## src/rtl/fsm_symbol_tx.sv

```systemverilog
// Word-to-symbol serialiser feeding the two-input sequence detector.
// Each 8-bit word leaves as four 2-bit symbols on {X1,X2}, MSB pair first.
module fsm_symbol_tx #(
    parameter int unsigned HOLD_CYCLES = 1,
    parameter logic [1:0]  IDLE_SYM    = 2'b00
) (
    input  logic       clk,
    input  logic       rst_n,
    input  logic [7:0] din,
    input  logic       din_valid,
    output logic       din_ready,
    output logic       X1,
    output logic       X2,
    output logic       sym_valid,
    output logic       busy,
    output logic       done
);

    typedef enum logic {
        IDLE = 1'b0,
        SEND = 1'b1
    } state_t;

    localparam logic [7:0] HOLD_LAST = 8'(HOLD_CYCLES - 1);

    state_t     state;
    logic [7:0] sreg;
    logic [1:0] sym_cnt;
    logic [7:0] hold_cnt;

    // Handshake and status depend only on state and reset, never on din/din_valid.
    assign din_ready = (state == IDLE) && rst_n;
    assign busy      = (state == SEND) && rst_n;

    // NOTE: all state here is updated with non-blocking assignments so every
    // register samples the pre-edge values; blocking here would chain updates.
    always_ff @(posedge clk) begin
        if (!rst_n) begin
            state     <= IDLE;
            sreg      <= 8'h00;
            sym_cnt   <= 2'd0;
            hold_cnt  <= 8'h00;
            {X1, X2}  <= IDLE_SYM;
            sym_valid <= 1'b0;
            done      <= 1'b0;
        end else begin
            done <= 1'b0;
            case (state)
                IDLE: begin
                    {X1, X2}  <= IDLE_SYM;
                    sym_valid <= 1'b0;
                    if (din_valid) begin
                        // First symbol goes straight out; the rest wait in sreg.
                        sreg      <= {din[5:0], 2'b00};
                        {X1, X2}  <= din[7:6];
                        sym_valid <= 1'b1;
                        sym_cnt   <= 2'd0;
                        hold_cnt  <= 8'h00;
                        state     <= SEND;
                    end
                end
                SEND: begin
                    if (hold_cnt != HOLD_LAST) begin
                        hold_cnt <= hold_cnt + 8'd1;
                    end else if (sym_cnt != 2'd3) begin
                        hold_cnt <= 8'h00;
                        sym_cnt  <= sym_cnt + 2'd1;
                        {X1, X2} <= sreg[7:6];
                        sreg     <= {sreg[5:0], 2'b00};
                    end else begin
                        state     <= IDLE;
                        {X1, X2}  <= IDLE_SYM;
                        sym_valid <= 1'b0;
                        done      <= 1'b1;
                    end
                end
                default: state <= IDLE;
            endcase
        end
    end

endmodule

```

## config.mk

```make
export PLATFORM = ihp-sg13g2
export DESIGN_NAME = fsm_symbol_tx
export DESIGN_NICKNAME = d
export VERILOG_FILES = /design/src/rtl/fsm_symbol_tx.sv
export SDC_FILE = /design/constraint.sdc
export NUM_CORES = 1
export LEC_CHECK = 0
export ABC_AREA = 1
export BUFFER_PORTS_ARGS = -buffer_cell sg13g2_buf_2
export CAP_MARGIN = 20
export CORE_UTILIZATION = 38
export CTS_CLUSTER_DIAMETER = 30
export DETAILED_ROUTE_END_ITERATION = 10
export PLACE_DENSITY = 0.67
export SLEW_MARGIN = 20
export SYNTH_ARGS = -nofsm -noshare
export SYNTH_HDL_FRONTEND = slang
export SYNTH_SLANG_ARGS = --single-unit
export TNS_END_PERCENT = 1
```

## constraint.sdc

```tcl
create_clock -name clk -period 1.4 [get_ports clk]
set_clock_uncertainty 0.05 [all_clocks]
set_input_delay 0.07 -clock clk [delete_from_list [all_inputs] [get_ports clk]]
set_output_delay 0.07 -clock clk [all_outputs]
set_load 0.005 [all_outputs]
```

## Yosys cells after proc, flatten, opt, wreduce, memory -nomap -nowiden

Cells that the tools add are included.
W data, S select, Z words.

| word-level totals | value |
|---|---|
| register bits after elaboration | 23 |
| input bits | 11 |
| output and inout bits | 6 |
| word-level logic and storage cells | 53 |

| cells by class | value |
|---|---|
| bitwise logic cells | 2 |
| $add $sub $neg | 2 |
| reductions and logical operators | 7 |
| eq/ne operators | 6 |
| mux-type cells | 28 |

Operators by type and width:

| cell | number |
|---|---|
| $mux W8 | 6 |
| $pmux W8 S2 | 2 |
| $mux W1 | 12 |
| $add A8 B1 Y8 const B | 1 |
| $ne A2 B2 Y1 const B | 4 |
| $pmux W1 S2 | 4 |
| $reduce_bool A8 Y1 | 1 |
| $mux W2 | 3 |
| $pmux W2 S2 | 1 |
| $reduce_and A2 Y1 | 2 |
| $ne A3 B1 Y1 const B | 1 |
| $reduce_and A3 Y1 | 1 |
| $reduce_or A3 Y1 | 1 |
| $add A2 B1 Y2 const B | 1 |
| $logic_and A1 B1 Y1 | 2 |
| $ne A2 B1 Y1 const B | 1 |
| $not A1 Y1 | 2 |

## Longest topological paths before layout

Gate-level depths: netlist of the first run.

| depth | value |
|---|---|
| word-level depth | 4 |
| mapped depth | 8 |
| gate-level depth less buffers | 8 |

## Worst setup path after synthesis of the first run

Ideal clock, no wire load.

| timing | value |
|---|---|
| path type | register to register |
| start point | register hold_cnt[0] |
| end point | register hold_cnt[5] |
| path slack | 0.411 ns |
| stages on the path, launching flop included | 8 |
| library setup time | 0.121 ns |
| buffers on the path | 0 |
| arrival | 0.818 ns |
| period minus slack after synthesis | 0.989 ns |
| path through | dfrbpq_1 > nor2_2 > nand2_2 > o21ai_1 > nand2_2 > nand2_1 > nand2_1 > nor2_1 |

| on the way | value |
|---|---|
| word-level cells in the longest chain between the ends | 3 |

RTL lines:

| what | line | text |
|---|---|---|
| start: declaration | 29 | `logic [7:0] hold_cnt;` |
| start signal: assignment | 64 | `hold_cnt <= hold_cnt + 8'd1;` |
| $add A8 B1 Y8 or $reduce_bool A8 Y1 (tied branches) | 64, 63 |  |
| $mux W8 or $ne A3 B1 Y1 (tied branches) | - |  |
| $pmux W8 S2 or $reduce_and A2 Y1 (tied branches) | - |  |

Several ways; a longest one is shown, not always the timed one.
A chain may end at the register's enable or synchronous reset.

## Final worst setup path of the first run

| timing | value |
|---|---|
| start point | register hold_cnt[0] |
| end point | register hold_cnt[6] |

The elaborated chain is that of the path after synthesis.

==> reports/metrics.cfg, run 1 <==
[outcome]
run_status=finished, final reports clean

[clock_network]
post_cts_setup_driven_buffer_insertion_count=0
cts_resized=0
cts_max_level=2
cts_tree=done
buffers_from_clock_root_to_sink_at_most=2
postCtsHoldBufs=0
cts.root.buffer_cell=sg13g2_buf_4
cts_buffers=5
clock_tree_sinks=21
clk_pin_slew_ns=0.04
worst_skew_pair.late_latency_ns=0.19

[global_route]
overflow=0
vias_in_the_first_global_route=995
global_route.usage.total_pct=4.52
grt_start_max_net_pins=9
grt_antenna_before_repair=0
global_route_wire_length_before_repair_um=5610

[route]
routed_vias=934
metal3_routed_wirelength_um=1430
drtAntennaViolNets=0
route.final.wire_length_um=3260
route.detailed.wl_per_inst_um=18.3
wl_metal4_um=52
drt_iter0_drc=73
detail_route.vias_per_cell=5.25
metal2Wirelength_um=1770
post_route_drc=0
drt_pre_antenna_iters=4

[final_layout]
area_growth_pct=19.2
diodes=0
post_route_cells_drive_above_1_share_pct=18.0
finish.net_count=188
final_cell_mix=sg13g2_dfrbpq_1, sg13g2_tiehi, sg13g2_a21oi_1

[pwr]
total_design_power_w=0.00123
irDropWorstVdd_uv=4670
power_density_mw_per_mm2=524
static-leakage-power_nw=163

[timing]
max_freq_mhz=822
setup_ws_ns=0.184
finalHoldViolCount=0
report.final.slew_viol_count=0
fanout_violations=0
finalCriticalPeriod_ns=1.22
measured_slew_at_the_worst_slew_check_pin_ns=0.327
worst_slew_margin_rel_pct=86.9
report.final.setup_viol=0
setup_repair_after_global_routing_missed_its_margin=no
timing.setup.tns_ns=0
timing.final.crit_share_pct=86.9

[synthesis]
yosysWarningCount=1
synth_cell_type_count=18
synth.ff_latch_count=21
synth_area_per_cell_um2=14.9
post_synth_inst_count=133
netlist_area_before_placement_mm2=0.00198
synth_sequential_area_ratio_pct=52.1

[placement]
place.detailed.hpwl_um=2650
pre_cts_ws_ns=0.205
numPortBuffers=16
finalWeightedCongestion=0.479

[floorplanning]
die_h_um=107
dieWidth_um=107
top_ports=17
floorplan.initialDensity_pct=40.6
core-area_mm2=0.00487
fp.dieArea_mm2=0.0115
row_count=18
tap-cell-count=0

[critical_path]
crit-reg2reg-launch=hold_cnt[0]$_SDFFE_PN0P_
critical_path_arrival_ns=1.24
timing.setup.critical_path_class=flop to flop
cp_data_required_time_ns=1.42
timing.critical_path.from_type=flop
critical_path.max_fanout=7
critical_path.startpoint=hold_cnt[0]$_SDFFE_PN0P_
crit_path_end_kind=flop
setup.reg_to_reg.worst_slack_ns=0.18

[min_path]
hold_start=rst_n
worst_hold_check_path_type=input pin to flop

[flow_run]
max_cap_violations=0

-- layout make-up --
type	instances	area [um^2]
multi-input cells	99	862
clock buffers	5	72.6
clock inverters	3	16.3
flip-flops and latches	21	1030
tie cells	21	152
inverters	10	56.2
fillers	306	2510
repair buffers	19	167
-- metrics by stage --
step / instances / instance area [um^2] / util [%] / hold WS [ns]
CTS: 178 / 2360 / 48.4 / 0.0164
global placement: 170 / 2270 / 46.6 / 0.218
detailed placement: 170 / 2270 / 46.6 / 0.217
floorplan: 153 / 2120 / - / 0.107
global route: 178 / 2360 / 48.4 / 0.0210
finish: 178 / 2360 / 48.4 / 0.0237
-- metal layers --
layer,up-vias,GRT usage (%),part of all wire (%)
Metal5,-,0,0
Metal3,8,7.27,44
Metal1,521,-,-
Metal2,405,11.3,54
Metal4,0,0,1.6
-- critical path: stages, from the launching register on --
cell             delay, ns
sg13g2_dfrbpq_1       0.22
sg13g2_nor2_2         0.09
sg13g2_nand2_2        0.06
sg13g2_o21ai_1        0.28
sg13g2_nand2_2        0.21
sg13g2_nor2b_1        0.09
sg13g2_nor2_1         0.05
sg13g2_nor2_1         0.05
-- kinds of logic after synthesis --
kind of cell           share of synthesized area (%)
other                                          0.367
buffers and inverters                           3.95
AO/OA/AOI/OAI                                   15.7
flip-flops                                      52.1
AND/OR/NAND/NOR                                 27.9
-- sequential cells by signal, indices dropped and copies added (netlist names) --
signal	flops
X1	1
X2	1
hold_cnt	8
state	1
done	1
sym_valid	1
sym_cnt	2
sreg	6
-- cells in the mapped netlist, drive strengths merged --
library cell  number  area share [%]
nand2             23             9.0
a21oi             22              10
dfrbpq            21              52
nor2              21             8.8
nor2b             11             5.1
inv               10             2.8
o21ai              8             3.7
nand3              6             2.8
nand2b             4             1.8
a22oi              3             1.6
buf                2             1.1
nor3               1            0.46
tiehi              1            0.37
-- where the power goes --
group	total, W	switching, W	internal, W
combinational	0.000102	0.0000620	0.0000404
clock	0.000274	0.000136	0.000138
sequential	0.000856	0.0000124	0.000844
total	0.00123	0.000211	0.00102
-- path summary, 6_finish.rpt --
check | to | depth (start not counted)
max | hold_cnt[6]$_SDFFE_PN0P_ | 7
min | X1$_SDFFE_PN0P_ | 3
max reg2reg | hold_cnt[6]$_SDFFE_PN0P_ | 7
min reg2reg | sym_valid$_SDFFE_PN0P_ | 2
No activity file was read; power rests on OpenSTA's default activity.
==> run 2, diff against run 1 <==
--- a/config.mk
+++ b/config.mk
@@ -12,6 +12,7 @@
 export CTS_CLUSTER_DIAMETER = 30
 export DETAILED_ROUTE_END_ITERATION = 10
 export PLACE_DENSITY = 0.67
+export SETUP_SLACK_MARGIN = 0.2
 export SLEW_MARGIN = 20
 export SYNTH_ARGS = -nofsm -noshare
 export SYNTH_HDL_FRONTEND = slang
==> reports/metrics.cfg, run 2 (synthesis gave the netlist of run 1 again) <==
[outcome]
run_status=finished, final reports clean

[critical_path]
timing.setup.critical_path_class=flop to flop
crit_buf_inv=1  ; +1
crit_chain=nor2_2, nand2_2, nor2_1, nor2_1, nor2_2, inv_1, nand2_1, a21oi_1
timing.critical_path.slowest_stage_cell=sg13g2_dfrbpq_1
family_with_the_most_delay_on_the_worst_path=simple AND/OR/NAND/NOR gates
cp_data_required_time_ns=1.41  ; about the same
setup.reg_to_reg.worst_slack_ns=0.28  ; +0.10 ns
worst_r2r_path_depth=8  ; +1
crit-reg2reg-launch=hold_cnt[0]$_SDFFE_PN0P_
timing.critical_path.from_type=flop
crit_path_end_kind=flop
worst_r2r_end=sreg[2]$_SDFFE_PN0P_
critical_path_arrival_ns=1.12  ; -0.12 ns
cpPeakStageDelay_ns=0.24  ; -0.04 ns
critical_path.max_fanout=6  ; -1

[final_layout]
filler_cell_count=308  ; +0.65%
multi_input_gate_area_um2=869  ; +0.84%
registers.top_by_ff_count=hold_cnt
finish.net_count=193  ; +2.7%
final_cell_mix=sg13g2_dfrbpq_1, sg13g2_tiehi, sg13g2_a21oi_1
post_route_cells_drive_above_1_share_pct=18.6  ; +0.60 points
register_area_mm2=0.00103  ; unchanged
area_growth_pct=21.4
diodes=0  ; unchanged
largest_reg_flops=8  ; unchanged
utilization_after_layout_pct=49.3  ; +0.89 points
biggestRegsByFlops=hold_cnt: 8 flops, sreg: 6 flops, sym_cnt: 2 flops

[pwr]
clock_power_share_pct=22.2  ; about the same
irDropWorstVdd_uv=4870  ; +4.4%
power.share.switching_pct=17.3  ; +0.20 points
intPower_w=0.00103  ; +0.41%
proportion_of_power_drawn_by_flip_flops_and_latches_pct=69.0  ; -0.4 points
power.share.combinational_pct=8.8  ; +0.5 points
static-leakage-power_nw=160  ; -1.7%
power_density_mw_per_mm2=518  ; -1.2%
total_switching_power_w=0.000215  ; +1.8%

[timing]
setup_repair_after_global_routing_missed_its_margin=yes
report.final.slew_viol_count=0  ; unchanged
measured_slew_at_the_worst_slew_check_pin_ns=0.206  ; -0.121 ns
max_freq_mhz=897  ; +9.0%
timing.setup.tns_ns=0  ; unchanged
fanout_violations=0  ; unchanged
timing.final.crit_share_pct=79.7  ; -7.2 points
finalCriticalPeriod_ns=1.12  ; -0.101 ns
worst_slew_margin_rel_pct=91.8  ; +4.8 points
finalHoldViolCount=0  ; unchanged
report.final.setup_viol=0  ; unchanged

[min_path]
worst_hold_check_path_type=input pin to flop
hold_end=X1$_SDFFE_PN0P_
hold_start=rst_n
worstHoldPathCells=3  ; unchanged

[global_route]
overflow=0  ; unchanged
grt_start_max_net_pins=9  ; unchanged
metal4_usage_grt_pct=0  ; unchanged
grt.busiest_layer=Metal2
global_route.usage.total_pct=4.52  ; unchanged
global_route_wire_length_before_repair_um=5620  ; +0.27%
grt.metal2_usage_pct=11.2  ; -0.086 points
grt_antenna_before_repair=0  ; unchanged
grt.metal3_usage_pct=7.33  ; +0.065 points
vias_in_the_first_global_route=1001  ; +0.60%

[route]
routed_vias=935  ; +0.11%
drt_pre_antenna_iters=4  ; unchanged
detail_route.vias_per_cell=5.11  ; -2.6%
post_route_drc=0  ; unchanged
drtAntennaViolNets=0  ; unchanged
route.detailed.wl_per_inst_um=18.2  ; -0.73%
route.final.wire_length_um=3330  ; +2.1%
drt_iter0_drc=57  ; -22%

[floorplanning]
die_h_um=107  ; unchanged
dieWidth_um=107  ; unchanged
core-area_mm2=0.00487  ; unchanged
fp.dieArea_mm2=0.0115  ; unchanged
tap-cell-count=0  ; unchanged
floorplan.initialDensity_pct=40.6  ; unchanged
top_ports=17  ; unchanged
row_count=18  ; unchanged

[clock_network]
buffers_from_clock_root_to_sink_at_most=2  ; unchanged
postCtsHoldBufs=0  ; unchanged
clock_tree_sinks=21  ; unchanged
clk_pin_slew_ns=0.04  ; about the same
cts.root.buffer_cell=sg13g2_buf_4
worst_skew_pair.late_latency_ns=0.19  ; about the same
cts_tree=done
cts_buffers=5  ; unchanged
cts_max_level=2  ; unchanged

[placement]
numPortBuffers=16  ; unchanged
finalWeightedCongestion=0.479  ; unchanged
place.detailed.hpwl_um=2650  ; unchanged

[flow_run]
max_cap_violations=0  ; unchanged

-- run 2: routing by layer --
metal | wire length (um) | vias to the layer above
Metal1 | - | 531
Metal2 | 1850 | 397
Metal3 | 1420 | 7
Metal4 | 52 | 0
Metal5 | 0 | -
-- run 2: power groups by stage --
stage / logic, W / clock network, W / registers, W
final: 0.000110 / 0.000275 / 0.000857
after global routing: 0.000126 / 0.000305 / 0.000858
after CTS: 0.000103 / 0.000284 / 0.000857
after detailed placement: 0.000102 / 0 / 0.000867
after global placement: 0.000101 / 0 / 0.000867
after floorplan: 0.0000677 / 0 / 0.000864
-- run 2: tightest hold or removal path, delay by kind of cell --
kind / cells / cell delay, ns
buffers and inverters: 1 / 0.08
AO/OA/AOI/OAI: 2 / 0.07
-- run 2: cell type report --
| type | instances | share of cell area [%] |
|---|---|---|
| Sequential cell | 21 | 42.9 |
| Multi-Input combinational cell | 99 | 36.2 |
| Timing Repair Buffer | 24 | 8.47 |
| Tie cell | 21 | 6.35 |
| Clock buffer | 5 | 3.03 |
| Inverter | 10 | 2.34 |
| Clock inverter | 3 | 0.681 |
-- run 2: worst max-delay path by stage --
stage	startpoint	endpoint	cells past startpoint
finish	hold_cnt[0]$_SDFFE_PN0P_	sreg[2]$_SDFFE_PN0P_	8
global route	hold_cnt[3]$_SDFFE_PN0P_	sreg[5]$_SDFFE_PN0P_	8
CTS	hold_cnt[0]$_SDFFE_PN0P_	sreg[2]$_SDFFE_PN0P_	8
detailed placement	hold_cnt[0]$_SDFFE_PN0P_	hold_cnt[6]$_SDFFE_PN0P_	7
global placement	hold_cnt[0]$_SDFFE_PN0P_	hold_cnt[6]$_SDFFE_PN0P_	7
floorplan	hold_cnt[0]$_SDFFE_PN0P_	hold_cnt[5]$_SDFFE_PN0P_	7
-- run 2: metrics by stage --
stage                     power (W)  hold slack, ns  instances  cell area, um^2  setup WS [ns]
final                       0.00124          0.0212        183             2400          0.285
after global routing        0.00129          0.0210        183             2400          0.169
after CTS                   0.00124          0.0164        179             2360          0.223
after detailed placement   0.000969           0.217        170             2270          0.205
after global placement     0.000968           0.218        170             2270          0.218
after floorplan            0.000932           0.107        153             2120          0.411
-- run 2: timing repair --
| item | 4_1_cts | 5_1_grt |
|---|---|---|
| gates resized for setup | 0 | 2 |
| pin swaps | 1 | 1 |
| setup endpoints to repair | 2 | 10 |
| setup buffers | 1 | 4 |
==> run 3, diff against run 2 <==
--- a/config.mk
+++ b/config.mk
@@ -5,7 +5,7 @@
 export SDC_FILE = /design/constraint.sdc
 export NUM_CORES = 1
 export LEC_CHECK = 0
-export ABC_AREA = 1
+export ABC_AREA = 0
 export BUFFER_PORTS_ARGS = -buffer_cell sg13g2_buf_2
 export CAP_MARGIN = 20
 export CORE_UTILIZATION = 38
==> constraint.sdc (replaced) <==
create_clock -name clk -period 1.1 [get_ports clk]
set_clock_uncertainty 0.05 [all_clocks]
set_input_delay 0.055 -clock clk [delete_from_list [all_inputs] [get_ports clk]]
set_output_delay 0.055 -clock clk [all_outputs]
set_load 0.005 [all_outputs]
==> reports/metrics.cfg, run 3 <==
[outcome]
run_status=finished, final reports clean

[final_layout]
register_area_mm2=0.00104  ; +1.1%
area_growth_pct=29.1
post_route_cells_drive_above_1_share_pct=22.2  ; +3.6 points
final_cell_mix=sg13g2_tiehi, sg13g2_buf_2, sg13g2_dfrbpq_1, sg13g2_inv_1, sg13g2_nor2_1
registers.top_by_ff_count=hold_cnt
biggestRegsByFlops=hold_cnt: 8 flops, sreg: 6 flops, sym_cnt: 2 flops
diodes=0  ; unchanged
filler_cell_count=296  ; -3.9%
largest_reg_flops=8  ; unchanged
finish.net_count=186  ; -3.6%
multi_input_gate_area_um2=816  ; -6.1%

[timing]
timing.setup.tns_ns=0  ; unchanged
setup_repair_after_global_routing_missed_its_margin=yes
timing.final.crit_share_pct=95.2  ; +16 points
finalHoldViolCount=0  ; unchanged
max_freq_mhz=955  ; +6.5%
setup_ws_ns=0.0524  ; -0.232 ns
worst_slew_margin_rel_pct=87.9  ; -3.9 points
finalCriticalPeriod_ns=1.05  ; -0.0678 ns
measured_slew_at_the_worst_slew_check_pin_ns=0.304  ; +0.0979 ns
fanout_violations=0  ; unchanged
report.final.slew_viol_count=0  ; unchanged
report.final.setup_viol=0  ; unchanged
final.hold.worst_slack_ns=0.00809  ; -0.0131 ns

[placement]
pre_cts_ws_ns=0.00664  ; -0.199 ns
numPortBuffers=16  ; unchanged
finalWeightedCongestion=0.451  ; -5.9%
place.detailed.hpwl_um=2710  ; +2.3%

[global_route]
grt_start_max_net_pins=9  ; unchanged
vias_in_the_first_global_route=982  ; -1.9%
global_route_wire_length_before_repair_um=5710  ; +1.5%
global_route.usage.total_pct=4.70  ; +0.17 points
overflow=0  ; unchanged
grt_antenna_before_repair=0  ; unchanged

[floorplanning]
row_count=18  ; unchanged
core-area_mm2=0.00480  ; -1.3%
dieWidth_um=106  ; -0.81%
floorplan.initialDensity_pct=40.2  ; -0.43 points
die_h_um=106  ; -0.81%
fp.dieArea_mm2=0.0113  ; -1.6%
tap-cell-count=0  ; unchanged
top_ports=17  ; unchanged

[route]
route.final.wire_length_um=3520  ; +6.0%
routed_vias=978  ; +4.6%
post_route_drc=0  ; unchanged
route.detailed.wl_per_inst_um=20.0  ; +10%
drt_iter0_drc=47  ; -18%
drt_pre_antenna_iters=5  ; +1
detail_route.vias_per_cell=5.56  ; +8.8%
drtAntennaViolNets=0  ; unchanged

[clock_network]
cts.root.buffer_cell=sg13g2_buf_4
cts_max_level=2  ; unchanged
buffers_from_clock_root_to_sink_at_most=2  ; unchanged
clock_tree_sinks=21  ; unchanged
clk_pin_slew_ns=0.04  ; about the same
cts_buffers=5  ; unchanged
worst_skew_pair.late_latency_ns=0.19  ; about the same
cts_tree=done

[critical_path]
critical_path.max_fanout=4  ; -2
critical_path.startpoint=hold_cnt[3]$_SDFFE_PN0P_
setup.reg_to_reg.worst_slack_ns=0.05  ; -0.23 ns
cp_data_required_time_ns=1.10  ; -0.31 ns
timing.critical_path.from_type=flop
crit-reg2reg-launch=hold_cnt[3]$_SDFFE_PN0P_
worst_r2r_path_depth=4  ; -4
worst_r2r_end=sreg[7]$_SDFFE_PN0P_
critical_path_arrival_ns=1.04  ; -0.08 ns
endpoint=sreg[7]$_SDFFE_PN0P_
timing.setup.critical_path_class=flop to flop
crit_path_end_kind=flop

[min_path]
worstHoldPathCells=2  ; -1
worst_hold_check_path_type=input pin to flop

[synthesis]
synth_top_area_cell=sg13g2_dfrbpq_1
post_synth_inst_count=117  ; -12%
synth.area.top_cells=sg13g2_dfrbpq_1, sg13g2_o21ai_1, sg13g2_nor2_1
synth_cell_type_count=23  ; +5
synth_sequential_area_ratio_pct=53.3  ; +1.3 points
post-synth-top-count-cell=sg13g2_dfrbpq_1
synth_area_per_cell_um2=16.5  ; +11%
yosys_most_used_dff=sg13g2_dfrbpq_1
yosys-top-cells-count=sg13g2_dfrbpq_1, sg13g2_nor2_1, sg13g2_inv_1, sg13g2_o21ai_1
yosysWarningCount=1  ; unchanged
synth.ff_latch_count=21  ; unchanged
post-synth-top-area-fraction_pct=53.3  ; +1.3 points
netlist_area_before_placement_mm2=0.00193  ; -2.4%

[pwr]
irDropWorstVdd_uv=4450  ; -8.6%
power_density_mw_per_mm2=614  ; +19%
static-leakage-power_nw=151  ; -5.7%

[flow_run]
max_cap_violations=0  ; unchanged

==> run 3: cell count changes in the layout (fill, tap and decap cells not counted), sizes merged, moves of 6 or more <==
| cell | change |
|---|---|
| nand2 | -17 |
| a21oi | -14 |
| nor2b | -10 |
| buf | +8 |
| nor2 | -7 |
| nor3 | +7 |
| a221oi | +6 |
==> run 3: cell type report <==
class / instances / area share, %
clock buffers: 5 / 2.92
multi-input cells: 79 / 32.8
inverters: 12 / 2.62
clock inverters: 3 / 0.656
tie cells: 21 / 6.12
flip-flops and latches: 21 / 41.8
repair buffers: 35 / 13.1
==> run 3: metal layers <==
metal | wire length, um | global-route usage (%) | vias up
Metal5 | 0 | 0 | -
Metal4 | 56 | 0 | 0
Metal3 | 1470 | 6.99 | 14
Metal2 | 2000 | 12.5 | 441
Metal1 | - | - | 523
==> run 3: cells by family after synthesis <==
kind of cell / Yosys count / synth area share, %
flops: 21 / 53.3
xor+xnor: 4 / 3.01
simple gates: 50 / 24.0
buf+inv: 16 / 5.83
compound gates: 25 / 13.5
other cells: 1 / 0.376
==> run 3: stage by stage <==
| stage | total power (W) | std cells | util [%] | instance area, um^2 |
|---|---|---|---|---|
| final | 0.00153 | 176 | 51.9 | 2490 |
| after floorplan | 0.00114 | 137 | - | 2070 |
| after global routing | 0.00158 | 176 | 51.9 | 2490 |
| after detailed placement | 0.00118 | 164 | 47.5 | 2280 |
| after CTS | 0.00154 | 176 | 50.8 | 2440 |
| after global placement | 0.00118 | 164 | 47.5 | 2280 |
==> run 3: worst min path at each step <==
stage	from	end
after floorplan	din[0]	sreg[2]$_SDFFE_PN0P_
after global placement	din[0]	sreg[2]$_SDFFE_PN0P_
after detailed placement	din[0]	sreg[2]$_SDFFE_PN0P_
after CTS	rst_n	hold_cnt[0]$_SDFFE_PN0P_
after global routing	rst_n	hold_cnt[0]$_SDFFE_PN0P_
final	rst_n	hold_cnt[0]$_SDFFE_PN0P_
==> run 3: where the power goes <==
group | internal (W) | total, W | switching, W
Clock | 0.000176 | 0.000349 | 0.000173
Combinational | 0.0000431 | 0.000104 | 0.0000610
Sequential | 0.00107 | 0.00108 | 0.00000902
Total | 0.00129 | 0.00153 | 0.000243
==> run 3: what timing repair did <==
item	4_1_cts	5_1_grt
endpoints found under the hold margin	3	0
hold buffers	3	0
resized for setup	1	13
setup endpoints to repair	20	23
pin swaps	1	8
setup buffers	1	0
==> run 3: worst max-delay path: stages (launching register included) <==
cell	delay [ns]
sg13g2_dfrbpq_1	0.21
sg13g2_or4_1	0.24
sg13g2_nor4_2	0.17
sg13g2_nor2_2	0.09
sg13g2_a221oi_1	0.14
